The PDK used here is ASAP7 with modified .lib files: the timing, capacitance and power values were changed, while the .lef, .gds and wire RC files are unchanged. All results below are for the modified .lib, and differ from what the original PDK gives.

`config.mk`:
```
export PLATFORM = asap7
export DESIGN_NAME = buffer_row_reader
export DESIGN_NICKNAME = d
export VERILOG_FILES = /design/src/rtl/ca_pkg.sv /design/src/rtl/buffer_row_reader.sv
export SDC_FILE = /design/constraint.sdc
export NUM_CORES = 2
export LEC_CHECK = 0
export BC_NLDM_LIB_FILES = /design/modified/asap7sc7p5t_AO_RVT_FF_nldm_211120.lib /design/modified/asap7sc7p5t_INVBUF_RVT_FF_nldm_220122.lib /design/modified/asap7sc7p5t_OA_RVT_FF_nldm_211120.lib /design/modified/asap7sc7p5t_SIMPLE_RVT_FF_nldm_211120.lib /design/modified/asap7sc7p5t_SEQ_RVT_FF_nldm_220123.lib
export BUFFER_PORTS_ARGS = -buffer_cell BUFx2_ASAP7_75t_R
export CAP_MARGIN = 40
export CORE_ASPECT_RATIO = 0.7
export CORE_UTILIZATION = 55
export CORNER = BC
export CTS_BUF_LIST = BUFx2_ASAP7_75t_R BUFx4_ASAP7_75t_R BUFx8_ASAP7_75t_R
export DETAILED_ROUTE_END_ITERATION = 10
export PLACE_DENSITY = 0.89
export SYNTH_ARGS = -nofsm -noshare
export SYNTH_HDL_FRONTEND = slang
export SYNTH_SLANG_ARGS = --single-unit
```
`constraint.sdc`:
```
# times in ps, capacitances in fF
create_clock -name clk -period 150 [get_ports clk]
set_input_delay 0 -clock clk [delete_from_list [all_inputs] [get_ports clk]]
set_output_delay 0 -clock clk [all_outputs]
set_load 2 [all_outputs]
```
`src/rtl/ca_pkg.sv`:
```
// Shared automaton / frame-buffer constants, reader FSM states and the
// word-to-row bit mapping used by both the row writer and the row reader.
package ca_pkg;

    localparam int ROW_W    = 8;
    localparam int COL_W    = 5;
    localparam int WORD_W   = 16;
    localparam int ROW_BITS = 512;
    localparam int ADDR_W   = ROW_W + COL_W;

    typedef enum logic [1:0] {
        IDLE,
        READ,
        DRAIN,
        DONE
    } rd_state_t;

    // MSB index of the row slice held by buffer word `col`; word bit 15
    // lands on this bit.
    function automatic int base(input logic [COL_W-1:0] col);
        return ROW_BITS - 1 - WORD_W * int'(col);
    endfunction

endpackage

```
`src/rtl/buffer_row_reader.sv`:
```
// Reads the 32 words of one frame-buffer row and reassembles a 512-bit row.
// Ports: clk, reset (sync, active high), start/row_sel request, busy/done
// status, mem_addr/mem_rd/mem_data RAM port (1-cycle read), row_out result.
module buffer_row_reader
    import ca_pkg::*;
(
    input  logic                clk,
    input  logic                reset,
    input  logic                start,
    input  logic [ROW_W-1:0]    row_sel,
    output logic                busy,
    output logic                done,
    output logic [ADDR_W-1:0]   mem_addr,
    output logic                mem_rd,
    input  logic [WORD_W-1:0]   mem_data,
    output logic [ROW_BITS-1:0] row_out
);

    localparam logic [COL_W-1:0] LAST_COL = '1;

    rd_state_t            state;
    logic [ROW_W-1:0]     row_q;
    logic [COL_W-1:0]     col_q;
    logic                 v_d;
    logic [COL_W-1:0]     col_d;
    logic [ROW_BITS-1:0]  shadow;
    logic [ROW_BITS-1:0]  shadow_nx;

    assign mem_addr = {row_q, col_q};

    // Merge the word arriving this cycle so the final word, which returns
    // during DRAIN, reaches row_out on the same edge.
    always_comb begin
        shadow_nx = shadow;
        if (v_d) begin
            shadow_nx[base(col_d) -: WORD_W] = mem_data;
        end
    end

    always_ff @(posedge clk) begin
        if (reset) begin
            state   <= IDLE;
            row_q   <= '0;
            col_q   <= '0;
            busy    <= 1'b0;
            done    <= 1'b0;
            mem_rd  <= 1'b0;
            v_d     <= 1'b0;
            col_d   <= '0;
            shadow  <= '0;
            row_out <= '0;
        end else begin
            v_d    <= (state == READ);
            col_d  <= col_q;
            shadow <= shadow_nx;
            done   <= 1'b0;
            unique case (state)
                IDLE, DONE: begin
                    if (start) begin
                        state  <= READ;
                        row_q  <= row_sel;
                        col_q  <= '0;
                        busy   <= 1'b1;
                        mem_rd <= 1'b1;
                    end else begin
                        state <= IDLE;
                    end
                end
                READ: begin
                    // col_q parks on the last column; only a new start
                    // brings it back to zero.
                    if (col_q == LAST_COL) begin
                        state  <= DRAIN;
                        mem_rd <= 1'b0;
                    end else begin
                        col_q <= col_q + 1'b1;
                    end
                end
                DRAIN: begin
                    state   <= DONE;
                    busy    <= 1'b0;
                    done    <= 1'b1;
                    row_out <= shadow_nx;
                end
                default: state <= IDLE;
            endcase
        end
    end

endmodule

```
`asap7_excerpts/config.mk`:
```
# From asap7/config.mk (excerpt)
# A value set with ?= is a default, which the design's own settings replace.
export DONT_USE_CELLS          = *x1p*_ASAP7* *xp*_ASAP7*
export DONT_USE_CELLS          += SDF* ICG*
export IO_PLACER_H             ?= M4
export IO_PLACER_V             ?= M5
export MIN_ROUTING_LAYER       ?= M2
export MIN_CLK_ROUTING_LAYER   ?= M4
export MAX_ROUTING_LAYER       ?= M7
```
`asap7_excerpts/tech.lef`:
```
# From asap7/lef/asap7_tech_1x_201209.lef (excerpt)
LAYER M2
  TYPE ROUTING ;
  DIRECTION HORIZONTAL ;
  WIDTH 0.018 ;
  PITCH 0.045 0.036 ;
END M2
LAYER M3
  TYPE ROUTING ;
  DIRECTION VERTICAL ;
  PITCH 0.036 ;
  WIDTH 0.018 ;
END M3
LAYER M4
  TYPE ROUTING ;
  DIRECTION HORIZONTAL ;
  PITCH 0.048 ;
  WIDTH 0.024 ;
END M4
LAYER M5
  TYPE ROUTING ;
  DIRECTION VERTICAL ;
  PITCH 0.048 ;
  WIDTH 0.024 ;
END M5
LAYER M6
  TYPE ROUTING ;
  DIRECTION HORIZONTAL ;
  PITCH 0.064 ;
  WIDTH 0.032 ;
END M6
LAYER M7
  TYPE ROUTING ;
  DIRECTION VERTICAL ;
  PITCH 0.064 ;
  WIDTH 0.032 ;
  TYPE ROUTING ;
  DIRECTION VERTICAL ;
END M7
# From asap7/lef/asap7sc7p5t_28_R_1x_220121a.lef (excerpt)
SITE asap7sc7p5t
  CLASS CORE ;
  SIZE 0.054 BY 0.270 ;
END asap7sc7p5t
```
`asap7_excerpts/setRC.tcl`:
```
# From asap7/setRC.tcl (excerpt)
# kohm/um and fF/um, for estimates until the routed wires are extracted.
set_layer_rc -layer M2 -resistance 4.62311E-02 -capacitance 1.84542E-01
set_layer_rc -layer M3 -resistance 3.63251E-02 -capacitance 1.53955E-01
set_layer_rc -layer M4 -resistance 2.03083E-02 -capacitance 1.89434E-01
set_layer_rc -layer M5 -resistance 1.93005E-02 -capacitance 1.71593E-01
set_layer_rc -layer M6 -resistance 1.18619E-02 -capacitance 1.76146E-01
set_layer_rc -layer M7 -resistance 1.25311E-02 -capacitance 1.47030E-01
set_wire_rc -signal -resistance 3.23151E-02 -capacitance 1.73323E-01
set_wire_rc -clock -resistance 5.13971E-02 -capacitance 1.44549E-01
```
`asap7_excerpts/modified/cells.lib`:
```
/* modified .lib: these are not the original PDK's values */
/* An excerpt, not the whole library; the values are the modified ones that the flow read. Cells:
   for some kinds of gate, the type with the most instances after synthesis. Some cells of the worst
   setup path after layout are included. Delay tables are given for some arcs of that path, cut to
   the rows and columns near its slews and loads. Further tables are examples, with their first few
   index points only. All files have the units and conditions of the first. Other cells, attributes
   and tables are omitted. */
/* /design/modified/asap7sc7p5t_AO_RVT_FF_nldm_211120.lib (modified) */
library (asap7sc7p5t_AO_RVT_FF_nldm_211120) {
  delay_model : table_lookup;
  capacitive_load_unit (1,ff);
  leakage_power_unit : "1pW";
  time_unit : "1ps";
  voltage_unit : "1V";
  input_threshold_pct_fall : 50;
  input_threshold_pct_rise : 50;
  nom_voltage : 0.77;
  output_threshold_pct_fall : 50;
  output_threshold_pct_rise : 50;
  slew_lower_threshold_pct_fall : 10;
  slew_lower_threshold_pct_rise : 10;
  slew_upper_threshold_pct_fall : 90;
  slew_upper_threshold_pct_rise : 90;
  lu_table_template (delay_template_7x7_x1) {
    variable_1 : input_net_transition;
    variable_2 : total_output_net_capacitance;
  }
  power_lut_template (power_template_7x7_x1) {
    variable_1 : input_transition_time;
    variable_2 : total_output_net_capacitance;
  }
  cell (AOI21x1_ASAP7_75t_R) {
    area : 0.11664;
    leakage_power () {
      value : 49.2835;
    }
    pin (Y) {
      direction : output;
      function : "(!A1 * !B) + (!A2 * !B)";
      max_capacitance : 23.04;
      timing () {
        related_pin : "A2";
        timing_sense : negative_unate;
        timing_type : combinational;
        cell_fall (delay_template_7x7_x1) {
          index_1 ("5, 10");
          index_2 ("1.44, 2.88, 5.76");
          values ( \
            "7.91471, 10.9759, 17.0407", \
            "8.93818, 12.0254, 18.0898" \
          );
        }
      }
      internal_power () {
        related_pin : "B";
        when : "(!A1 * !A2)";
        rise_power (power_template_7x7_x1) {
          index_1 ("5, 10, 20");
          index_2 ("0.36, 0.72, 1.44");
          values ( \
            "0.344288, 0.349357, 0.354625", \
            "0.338494, 0.341306, 0.346267", \
            "0.342994, 0.344, 0.345805" \
          );
        }
      }
    }
    pin (A1) {
      direction : input;
      capacitance : 1.63652;
    }
    pin (A2) {
      direction : input;
      capacitance : 1.4385;
    }
    pin (B) {
      direction : input;
      capacitance : 1.63894;
    }
  }
}
/* /design/modified/asap7sc7p5t_INVBUF_RVT_FF_nldm_220122.lib (modified) */
library (asap7sc7p5t_INVBUF_RVT_FF_nldm_211120) {
  lu_table_template (delay_template_7x7_x1) {
    variable_1 : input_net_transition;
    variable_2 : total_output_net_capacitance;
  }
  cell (BUFx12f_ASAP7_75t_R) {
    area : 0.26244;
    pin (Y) {
      direction : output;
      function : "A";
      max_capacitance : 368.64;
      timing () {
        related_pin : "A";
        timing_sense : positive_unate;
        timing_type : combinational;
        cell_rise (delay_template_7x7_x1) {
          index_1 ("5, 10, 20, 40, 80");
          index_2 ("5.76, 11.52, 23.04, 46.08");
          values ( \
            "11.181, 12.9475, 16.0016, 21.5584", \
            "12.6256, 14.3881, 17.4396, 23.0019", \
            "14.9894, 16.7722, 19.8367, 25.4113", \
            "18.2289, 20.0414, 23.1575, 28.7727", \
            "22.404, 24.3131, 27.4728, 33.0706" \
          );
        }
      }
    }
    pin (A) {
      direction : input;
      capacitance : 2.65379;
    }
  }
  cell (BUFx2_ASAP7_75t_R) {
    area : 0.0729;
    leakage_power () {
      value : 46.0987;
    }
    pin (Y) {
      direction : output;
      function : "A";
      max_capacitance : 92.16;
    }
    pin (A) {
      direction : input;
      capacitance : 0.588583;
    }
  }
  cell (INVx1_ASAP7_75t_R) {
    area : 0.04374;
    leakage_power () {
      value : 20.222;
    }
    pin (Y) {
      direction : output;
      function : "!A";
      max_capacitance : 46.08;
    }
    pin (A) {
      direction : input;
      capacitance : 0.772599;
    }
  }
  cell (INVx2_ASAP7_75t_R) {
    area : 0.05832;
    pin (Y) {
      direction : output;
      function : "!A";
      max_capacitance : 92.16;
      timing () {
        related_pin : "A";
        timing_sense : negative_unate;
        timing_type : combinational;
        cell_rise (delay_template_7x7_x1) {
          index_1 ("20, 40");
          index_2 ("1.44, 2.88, 5.76");
          values ( \
            "6.19421, 8.44717, 11.8792", \
            "8.2335, 11.2133, 15.8701" \
          );
        }
      }
    }
    pin (A) {
      direction : input;
      capacitance : 1.49211;
    }
  }
}
/* /design/modified/asap7sc7p5t_OA_RVT_FF_nldm_211120.lib (modified) */
library (asap7sc7p5t_OA_RVT_FF_nldm_211120) {
  lu_table_template (delay_template_7x7_x1) {
    variable_1 : input_net_transition;
    variable_2 : total_output_net_capacitance;
  }
  power_lut_template (power_template_7x7_x1) {
    variable_1 : input_transition_time;
    variable_2 : total_output_net_capacitance;
  }
  cell (OA22x2_ASAP7_75t_R) {
    area : 0.1458;
    leakage_power () {
      value : 92.5668;
    }
    pin (Y) {
      direction : output;
      function : "(A1 * B1) + (A1 * B2) + (A2 * B1) + (A2 * B2)";
      max_capacitance : 92.16;
      timing () {
        related_pin : "A1";
        timing_sense : positive_unate;
        timing_type : combinational;
        cell_rise (delay_template_7x7_x1) {
          index_1 ("5, 10, 20");
          index_2 ("1.44, 2.88, 5.76");
          values ( \
            "13.2477, 15.2468, 18.7371", \
            "14.3009, 16.3223, 19.7831", \
            "16.7146, 18.711, 22.1625" \
          );
        }
      }
      internal_power () {
        related_pin : "B2";
        when : "(!A1 * A2 * !B1)";
        rise_power (power_template_7x7_x1) {
          index_1 ("5, 10");
          index_2 ("1.44, 2.88");
          values ( \
            "0.209436, 0.218629", \
            "0.203835, 0.212665" \
          );
        }
      }
    }
    pin (A1) {
      direction : input;
      capacitance : 0.59249;
    }
    pin (A2) {
      direction : input;
      capacitance : 0.630103;
    }
    pin (B1) {
      direction : input;
      capacitance : 0.546307;
    }
    pin (B2) {
      direction : input;
      capacitance : 0.59966;
    }
  }
}
/* /design/modified/asap7sc7p5t_SIMPLE_RVT_FF_nldm_211120.lib (modified) */
library (asap7sc7p5t_SIMPLE_RVT_FF_nldm_250407) {
  lu_table_template (delay_template_7x7) {
    variable_1 : input_net_transition;
    variable_2 : total_output_net_capacitance;
  }
  cell (AND3x1_ASAP7_75t_R) {
    area : 0.08748;
    cell_leakage_power : 27.0826;
    leakage_power () {
      value : 27.0826;
    }
    pin (Y) {
      direction : output;
      function : "(A * B * C)";
      max_capacitance : 46.08;
    }
    pin (A) {
      direction : input;
      capacitance : 0.93425;
    }
    pin (B) {
      direction : input;
      capacitance : 0.875799;
    }
    pin (C) {
      direction : input;
      capacitance : 0.922946;
    }
  }
  cell (AND4x2_ASAP7_75t_R) {
    area : 0.11664;
    pin (Y) {
      direction : output;
      function : "(A * B * C * D)";
      max_capacitance : 92.16;
      timing () {
        related_pin : "C";
        timing_sense : positive_unate;
        timing_type : combinational;
        cell_rise (delay_template_7x7) {
          index_1 ("10, 20");
          index_2 ("5.76, 11.52");
          values ( \
            "31.8235, 39.9052", \
            "33.1218, 41.2047" \
          );
        }
      }
    }
    pin (A) {
      direction : input;
      capacitance : 0.939293;
    }
    pin (B) {
      direction : input;
      capacitance : 0.877508;
    }
    pin (C) {
      direction : input;
      capacitance : 0.874255;
    }
    pin (D) {
      direction : input;
      capacitance : 0.89961;
    }
  }
  cell (NAND2x1_ASAP7_75t_R) {
    area : 0.08748;
    cell_leakage_power : 35.7812;
    leakage_power () {
      value : 35.7812;
    }
    pin (Y) {
      direction : output;
      function : "(!A) + (!B)";
      max_capacitance : 46.08;
      timing () {
        related_pin : "A";
        timing_sense : negative_unate;
        timing_type : combinational;
        cell_rise (delay_template_7x7) {
          index_1 ("5, 10, 20");
          index_2 ("0.72, 1.44, 2.88");
          values ( \
            "5.58356, 7.02518, 9.8275", \
            "6.76367, 8.2139, 11.0353", \
            "8.8519, 10.5774, 13.5101" \
          );
        }
      }
    }
    pin (A) {
      direction : input;
      capacitance : 1.1653;
    }
    pin (B) {
      direction : input;
      capacitance : 1.16699;
    }
  }
  cell (NOR2x1_ASAP7_75t_R) {
    area : 0.08748;
    cell_leakage_power : 21.5603;
    leakage_power () {
      value : 21.5603;
    }
    pin (Y) {
      direction : output;
      function : "(!A * !B)";
      max_capacitance : 46.08;
      timing () {
        related_pin : "A";
        timing_sense : negative_unate;
        timing_type : combinational;
        cell_rise (delay_template_7x7) {
          index_1 ("5, 10, 20");
          index_2 ("0.72, 1.44, 2.88");
          values ( \
            "4.53052, 5.7919, 8.25898", \
            "5.3443, 6.64594, 9.12536", \
            "6.39271, 7.94462, 10.6997" \
          );
        }
      }
    }
    pin (A) {
      direction : input;
      capacitance : 1.18749;
    }
    pin (B) {
      direction : input;
      capacitance : 1.20357;
    }
  }
  cell (OR3x1_ASAP7_75t_R) {
    area : 0.08748;
    cell_leakage_power : 42.956;
    leakage_power () {
      value : 42.956;
    }
    pin (Y) {
      direction : output;
      function : "(A) + (B) + (C)";
      max_capacitance : 46.08;
      timing () {
        related_pin : "A";
        timing_sense : positive_unate;
        timing_type : combinational;
        cell_rise (delay_template_7x7) {
          index_1 ("5, 10, 20");
          index_2 ("0.72, 1.44");
          values ( \
            "8.88712, 10.7388", \
            "10.1391, 11.9931", \
            "11.8491, 13.7299" \
          );
        }
      }
    }
    pin (A) {
      direction : input;
      capacitance : 0.732138;
    }
    pin (B) {
      direction : input;
      capacitance : 0.686769;
    }
    pin (C) {
      direction : input;
      capacitance : 0.72382;
    }
  }
  cell (XNOR2x2_ASAP7_75t_R) {
    area : 0.16038;
    cell_leakage_power : 66.377;
    leakage_power () {
      value : 66.377;
    }
    pin (Y) {
      direction : output;
      function : "(A * B) + (!A * !B)";
      max_capacitance : 92.16;
      timing () {
        related_pin : "A";
        timing_sense : non_unate;
        timing_type : combinational;
        cell_rise (delay_template_7x7) {
          index_1 ("5, 10");
          index_2 ("1.44, 2.88");
          values ( \
            "13.0632, 14.4917", \
            "13.7911, 15.223" \
          );
        }
      }
    }
    pin (A) {
      direction : input;
      capacitance : 1.08224;
    }
    pin (B) {
      direction : input;
      capacitance : 1.01434;
    }
  }
}
/* /design/modified/asap7sc7p5t_SEQ_RVT_FF_nldm_220123.lib (modified) */
library (asap7sc7p5t_SEQ_RVT_FF_nldm_220123) {
  lu_table_template (delay_template_7x7) {
    variable_1 : input_net_transition;
    variable_2 : total_output_net_capacitance;
  }
  power_lut_template (passive_power_template_7x1) {
    variable_1 : input_transition_time;
  }
  cell (DFFHQNx1_ASAP7_75t_R) {
    area : 0.2916;
    leakage_power () {
      value : 66.3071;
    }
    pin (QN) {
      direction : output;
      function : "IQN";
      max_capacitance : 46.08;
    }
    pin (CLK) {
      direction : input;
      capacitance : 0.595091;
      internal_power () {
        when : "(!D * !QN)";
        fall_power (passive_power_template_7x1) {
          index_1 ("5, 10, 20");
          values ( \
            "0.788333, 0.78197, 0.776306" \
          );
        }
      }
    }
    pin (D) {
      direction : input;
      capacitance : 0.708339;
    }
    ff (IQN,IQNN) {
      clocked_on : "CLK";
      next_state : "!D";
    }
  }
  cell (DFFHQNx2_ASAP7_75t_R) {
    area : 0.30618;
    pin (QN) {
      direction : output;
      function : "IQN";
      max_capacitance : 92.16;
      timing () {
        related_pin : "CLK";
        timing_sense : non_unate;
        timing_type : rising_edge;
        cell_fall (delay_template_7x7) {
          index_1 ("10, 20, 40");
          index_2 ("5.76, 11.52, 23.04");
          values ( \
            "32.7986, 38.9666, 48.9315", \
            "34.5202, 40.6886, 50.6539", \
            "37.0074, 43.1748, 53.1425" \
          );
        }
      }
    }
    pin (CLK) {
      direction : input;
      capacitance : 0.595033;
    }
    pin (D) {
      direction : input;
      capacitance : 0.70857;
    }
    ff (IQN,IQNN) {
      clocked_on : "CLK";
      next_state : "!D";
    }
  }
}
```
Results with the modified .lib:
-- Yosys cells after proc, flatten, opt, wreduce, memory -nomap -nowiden
Cells that the tools add are included.
- flip-flop bits (word level): 1048
- input bits: 27
- output and inout port bits: 528
- add/sub/neg operators: 3
- eq/ne operators: 7
- shift operators: 2
- multiplexer cells: 13
- reductions and logical operators: 8
- operators with widths (cell ; count):
    $shift 16x33->527 const A ; 1
    $shiftx 16x33->527 ; 1
    $bwmux 512 ; 1
    $mux 512 ; 1
    $neg 10->33 ; 1
    $mux 5 ; 2
    $pmux 5 s2 ; 1
    $sub 9x9->10 const A ; 1
    $pmux 2 s3 ; 1
    $reduce_and 3->1 ; 2
    $add 5x1->5 const B ; 1
    $eq 5x5->1 const B ; 1
    $eq 2x2->1 const B ; 2
    $mux 1 ; 4
    $ne 2x2->1 const B ; 2
    $pmux 1 s2 ; 2
    $reduce_and 2->1 ; 2
    $reduce_bool 2->1 ; 2
    $eq 2x1->1 const B ; 1
    $logic_not 2->1 ; 1
    $mux 2 ; 1
    $ne 2x1->1 const B ; 1
    $reduce_or 2->1 ; 1

-- Depth between registers and ports, before layout
- depth in word-level cells: 5
- gate-level depth with buffers: 7

-- Worst setup path after synthesis
No wires, ideal clock.
- kind: register to register
- start: register state[1]
- end: register row_out[326]
- setup time: 9.2 ps
- arrival time: 148.0 ps
- required time: 140.8 ps
- path slack: -7.2 ps
- stages on the path, launching flop included: 8
- path buffers: 3
- path through: DFFHQNx1 -> INVx1 -> NAND2x1 -> BUFx3 -> BUFx4f -> BUFx2 -> AO21x1 -> AOI21x1
- cells in the longest elaborated chain, start to end: 1
- ends and longest elaborated chain (item ; RTL line ; RTL):
    start, declared ; buffer_row_reader.sv:21 ; rd_state_t state;
    start signal, assigned ; buffer_row_reader.sv:42 ; state <= IDLE;
    start signal, assigned ; buffer_row_reader.sv:60 ; state <= READ;
    start signal, assigned ; buffer_row_reader.sv:66 ; state <= IDLE;
    $eq 2x2->1 ; buffer_row_reader.sv:57 ; unique case (state)
    end signal, assigned ; buffer_row_reader.sv:83 ; row_out <= shadow_nx;
    end, declared ; buffer_row_reader.sv:16 ; output logic [ROW_BITS-1:0] row_out
No other way between the ends.
A chain may end at the register's enable or synchronous reset.

-- Worst setup path after layout
- start: register col_d[1]
- end: register row_out[345]
- cells in the longest elaborated chain, start to end: 5
- elaborated cells on any way between the ends: 6
- those cells by class: 2 x add/sub; 2 x shift; 2 x mux
- ends and longest elaborated chain (item ; RTL line ; RTL):
    start, declared ; buffer_row_reader.sv:25 ; logic [COL_W-1:0] col_d;
    start signal, assigned ; buffer_row_reader.sv:54 ; col_d <= col_q;
    $sub 9x9->10 * ; ca_pkg.sv:21 ; return ROW_BITS - 1 - WORD_W * int'(col);
    $neg 10->33 * ; buffer_row_reader.sv:36 ; shadow_nx[base(col_d) -: WORD_W] = mem_data;
    $shiftx 16x33->527 / $shift 16x33->527 (equally long branches) ; buffer_row_reader.sv:36 ;
    $bwmux 512 * ; buffer_row_reader.sv:36 ;
    $mux 512 * ; buffer_row_reader.sv:35 ; if (v_d) begin
Mark *: on every way between the ends. The rest lies on a longest branch, timed or not.

-- The excerpt's cells in the synthesized netlist
- instances and area (library cell ; count ; area of all instances (um^2)):
    DFFHQNx1 ; 1048 ; 305.597
    INVx1 ; 616 ; 26.944
    AOI21x1 ; 577 ; 67.301
    NOR2x1 ; 457 ; 39.978
    OA22x2 ; 384 ; 55.987
    BUFx2 ; 327 ; 23.838
    NAND2x1 ; 135 ; 11.810
    OR3x1 ; 43 ; 3.762
    AND3x1 ; 36 ; 3.149
    AND4x2 ; 5 ; 0.583
    BUFx12f ; 3 ; 0.787
    INVx2 ; 2 ; 0.117
    XNOR2x2 ; 1 ; 0.160
    other types (23) ; 798 ; 84.097
    all cells ; 4432 ; 624.111

-- Slew, load and delay along the final worst setup path
Extracted parasitics: loads include the wires, and delays are computed at the effective capacitance, not at the whole load.
- kind: register to register
- launch clock arrival: 72.9 ps
- arc by arc (library cell ; pins ; transitions ; input wire delay (ps) ; input slew (ps) ; output load (fF) ; cell delay (ps)):
    DFFHQNx2 ; CLK to QN ; rise to fall ; 0.0 ; 12.2 ; 8.04 ; 35.1
    INVx2 ; A to Y ; fall to rise ; 1.1 ; 23.3 ; 2.86 ; 8.7
    AND4x2 ; C to Y ; rise to rise ; 0.4 ; 10.9 ; 6.14 ; 32.0
    BUFx12f ; A to Y ; rise to rise ; 0.8 ; 24.7 ; 18.04 ; 16.3
    BUFx12f ; A to Y ; rise to rise ; 4.7 ; 21.4 ; 15.63 ; 16.7
    BUFx12f ; A to Y ; rise to rise ; 3.9 ; 17.8 ; 5.74 ; 14.4
    AOI21x1 ; A2 to Y ; rise to fall ; 0.5 ; 7.1 ; 1.90 ; 9.2
    AOI221x1 ; B2 to Y ; fall to rise ; 0.3 ; 17.0 ; 1.79 ; 17.7
- arrival time: 235.1 ps
- required time: 215.8 ps
- path slack: -19.3 ps

Results with the modified .lib:
==> metrics.md <==
| Metric | Value |
|---|---|
| Status | complete, but fails checks |
| Failing checks | setup timing |
| Slowest-stage cell, CP | DFFHQNx2 |
| Slew headroom | 0.731 |
| Crit Path Class | reg2reg |
| Worst Skew | 5.87 ps |
| Post-synth cell types | 36 |
| Final antenna-violating net count | 0 |
| Worst path cell trace | INVx2 > AND4x2 > BUFx12f > BUFx12f > BUFx12f > AOI21x1 > AOI221x1 |
| HP Class | in2reg |
| CTS tree | done |
| Least-Margin Pin Slew | 86.1 ps |
| Non-filler cells in the finished layout | 5,646 |
| Hold slack final | 4.61 ps |
| Rows | 104 |
| Placed Cells incl. Taps | 5,253 |
| Max rail drop VDD | 0.0108 V |
| Crit path arrival time | 235 ps |
| RSZ-0062 raised after global routing | true |
| CP Max Fanout | 7 |
| Final min period | 169 ps |
| Routed wire length | 17.8 mm |
| Worst Setup SP | col_d[1] |
| TritonCTS sink count | 1,048 |
| Seq/Total Area, Yosys | 0.490 |
| Count of final hold-check violations | 0 |
| DIE HEIGHT | 30.2 um |
| IO Pins | 555 |
| Ranking of synthesized cells by area | DFFHQNx1 (49%), AOI21x1 (11%), OA22x2 (9.0%) |
| M2 WL | 5.90 mm |
| Nets@finish | 5,332 |
| Drt first pass iters | 4 |
| Startpoint Class | flop |
| Synthesized flop and latch total | 1,048 |
| Min-delay src | mem_data[5] |
| PnR worst setup slack | -19.3 ps |
| Max-cap viol count | 0 |
| Die width | 42.3 um |
| Final GP Congestion | 0.596 |
| Most used DFF post-synth | DFFHQNx1 |
| Synth Instances | 4,432 |
| Leading area contributor after synthesis | DFFHQNx1 |
| M4 wire length | 2.47 mm |
| Post-synthesis net count | 4,459 |
| Clock root cell | BUFx8 |
| Slew Limit Fails | 0 |
| Worst setup EP type | flop |
| DRC | 0 |
| Pleak | 269 nW |
| Wire per inst | 3.16 um |
| Global-route wire length before repair | 24.9 mm |
| Setup WS pre-CTS | -14.9 ps |
| CP most frequent cell | BUFx12f |
| Commonest cells in the netlist | DFFHQNx1 (1,048), INVx1 (616), AOI21x1 (577), AO21x1 (521), NOR2x1 (457) |
| Fraction of layout cells with a size suffix above 1 | 0.349 |
| Post-DP HPWL | 11.9 mm |
| FMAX | 5.91 GHz |
| Synth Area per Inst | 0.141 um^2 |
| # diodes | 0 |
| Crit path required time | 216 ps |
| Async SR Flop Fraction | 0 |
| PortBufs | 554 |
| Number of global-route vias before repair | 41,100 |
| Reg clk slew, reported paths | 13 ps |
| Largest net degree at the start of global routing | 54 |
| DR vias | 46,300 |
| Crit-path max cell delay | 35 ps |
| Tot GR Track Use | 0.158 |
| CTS Buf Count | 113 |
| Vias per cell | 8.19 |
| Die area | 1280 um^2 |
| Total negative setup slack | -7114 ps |
| Initial Utilization | 0.552 |
| GRT Residual Overflow | 0 |
| Synthesis-to-finish area growth | 19.8% |
| Cell Area, Synth | 624 um^2 |
| Final setup viols | 961 |
| Final Cycle Share | 1.13 |
| FF-to-FF Start | col_d[1] |
| Post-synth top area share | 0.490 |
| Most frequent cell after synthesis | DFFHQNx1 |
| Worst-skew pair later-pin latency | 74 ps |
| Core area | 1130 um^2 |
| Clk buf depth | 3 |
| Htree depth | 3 |
| Synth warnings | 1 |
| DRT iter0 DRCs | 1,131 |
| Design Power | 23.1 mW |
| M3 routed WL | 8.32 mm |
| PwrDens | 30,800 nW/um^2 |
==> cell families (layout without fill, tap and decap cells) <==
kind of cell              Yosys count  in the layout  synth area share
buffers and inverters            1039           1985            0.0978
and+or+nand+nor                   715            722             0.102
DFF                              1048           1048             0.490
AOI/OAI and AO/OA                1629           1629             0.310
xor gates and xnor gates            1              1          0.000257
==> state kept, by name, summed over array words and instances, names as in the netlist <==
signal   flops
col_d        5
col_q        5
row_q        8
mem_rd       1
busy         1
shadow     512
done         1
v_d          1
row_out    512
state        2
==> layout by cell type (no fill, tap or decap), types with 7 or more instances in the layout <==
master,instances
NOR2x1,454
AOI221x1,67
DFFHQNx1,1044
OA211x2,9
OR3x2,7
AO21x2,32
NAND2x2,14
AND4x2,15
AOI21x1,577
OA22x2,384
BUFx8,134
AO21x1,489
BUFx4f,18
INVx1,612
INVx2,11
OR3x1,36
BUFx2,662
BUFx6f,242
BUFx12f,41
AND3x1,30
NAND2x1,122
AOI22x1,64
BUFx4,52
BUFx3,201
==> path summary, 6_finish.rpt <==
path | end | slack [ps] | cells after the start
min reg2reg | row_out[98] | 28 | 2
min | shadow[53] | 5 | 7
max | row_out[345] | -19 | 7
max reg2reg | row_out[345] | -19 | 7
==> per-stage QoR <==
step	cell area [um^2]	util
final	748	0.662
after global routing	748	0.662
after CTS	739	0.654
after detailed placement	689	0.610
after global placement	689	0.610
after floorplan	626	-
==> report_power, final <==
part / switching [mW] / internal [mW] / leakage [nW]
sequential: 0.0109 / 11.4 / 76.2
clock: 4.11 / 6.60 / 13.1
combinational: 0.558 / 0.355 / 180
==> layout make-up <==
class                      instances  area (um^2)
fill                            4694          382
sequential                      1048          306
multi-input combinational       2352          262
timing repair buffer            1172          116
clock buffer                     183         28.4
inverter                         618         27.1
tap                              261         7.61
clock inverter                    12        0.875
==> metal layers <==
metal / vias to the layer above / part of all wire / GRT usage
M1: 16500 / - / -
M2: 24800 / 0.33 / 0.356
M3: 4081 / 0.47 / 0.307
M4: 926 / 0.14 / 0.0527
M5: 20 / 0.062 / 0.0598
M6: 8 / 0.0011 / 0.00145
M7: - / 0.00078 / 0.00203
==> what timing repair did <==
| action | in CTS | in global routing |
|---|---|---|
| hold buffers | 109 | 0 |
| pin swaps | 92 | 77 |
| setup buffers | 20 | 29 |
| gates cloned | 28 | 15 |
| gates resized for setup | 182 | 98 |
| endpoints found under the hold margin | 1024 | 0 |
| endpoints found under the setup margin | 975 | 1010 |
==> worst max-delay path: cells and delay by family, from the launching register on <==
| kind | cells | cell delay, ps |
|---|---|---|
| AOI/OAI and AO/OA | 2 | 27 |
| and+or+nand+nor | 1 | 32 |
| buffers and inverters | 4 | 56 |
| DFF | 1 | 35 |
Note: power is estimated with default switching activity, not from simulation.
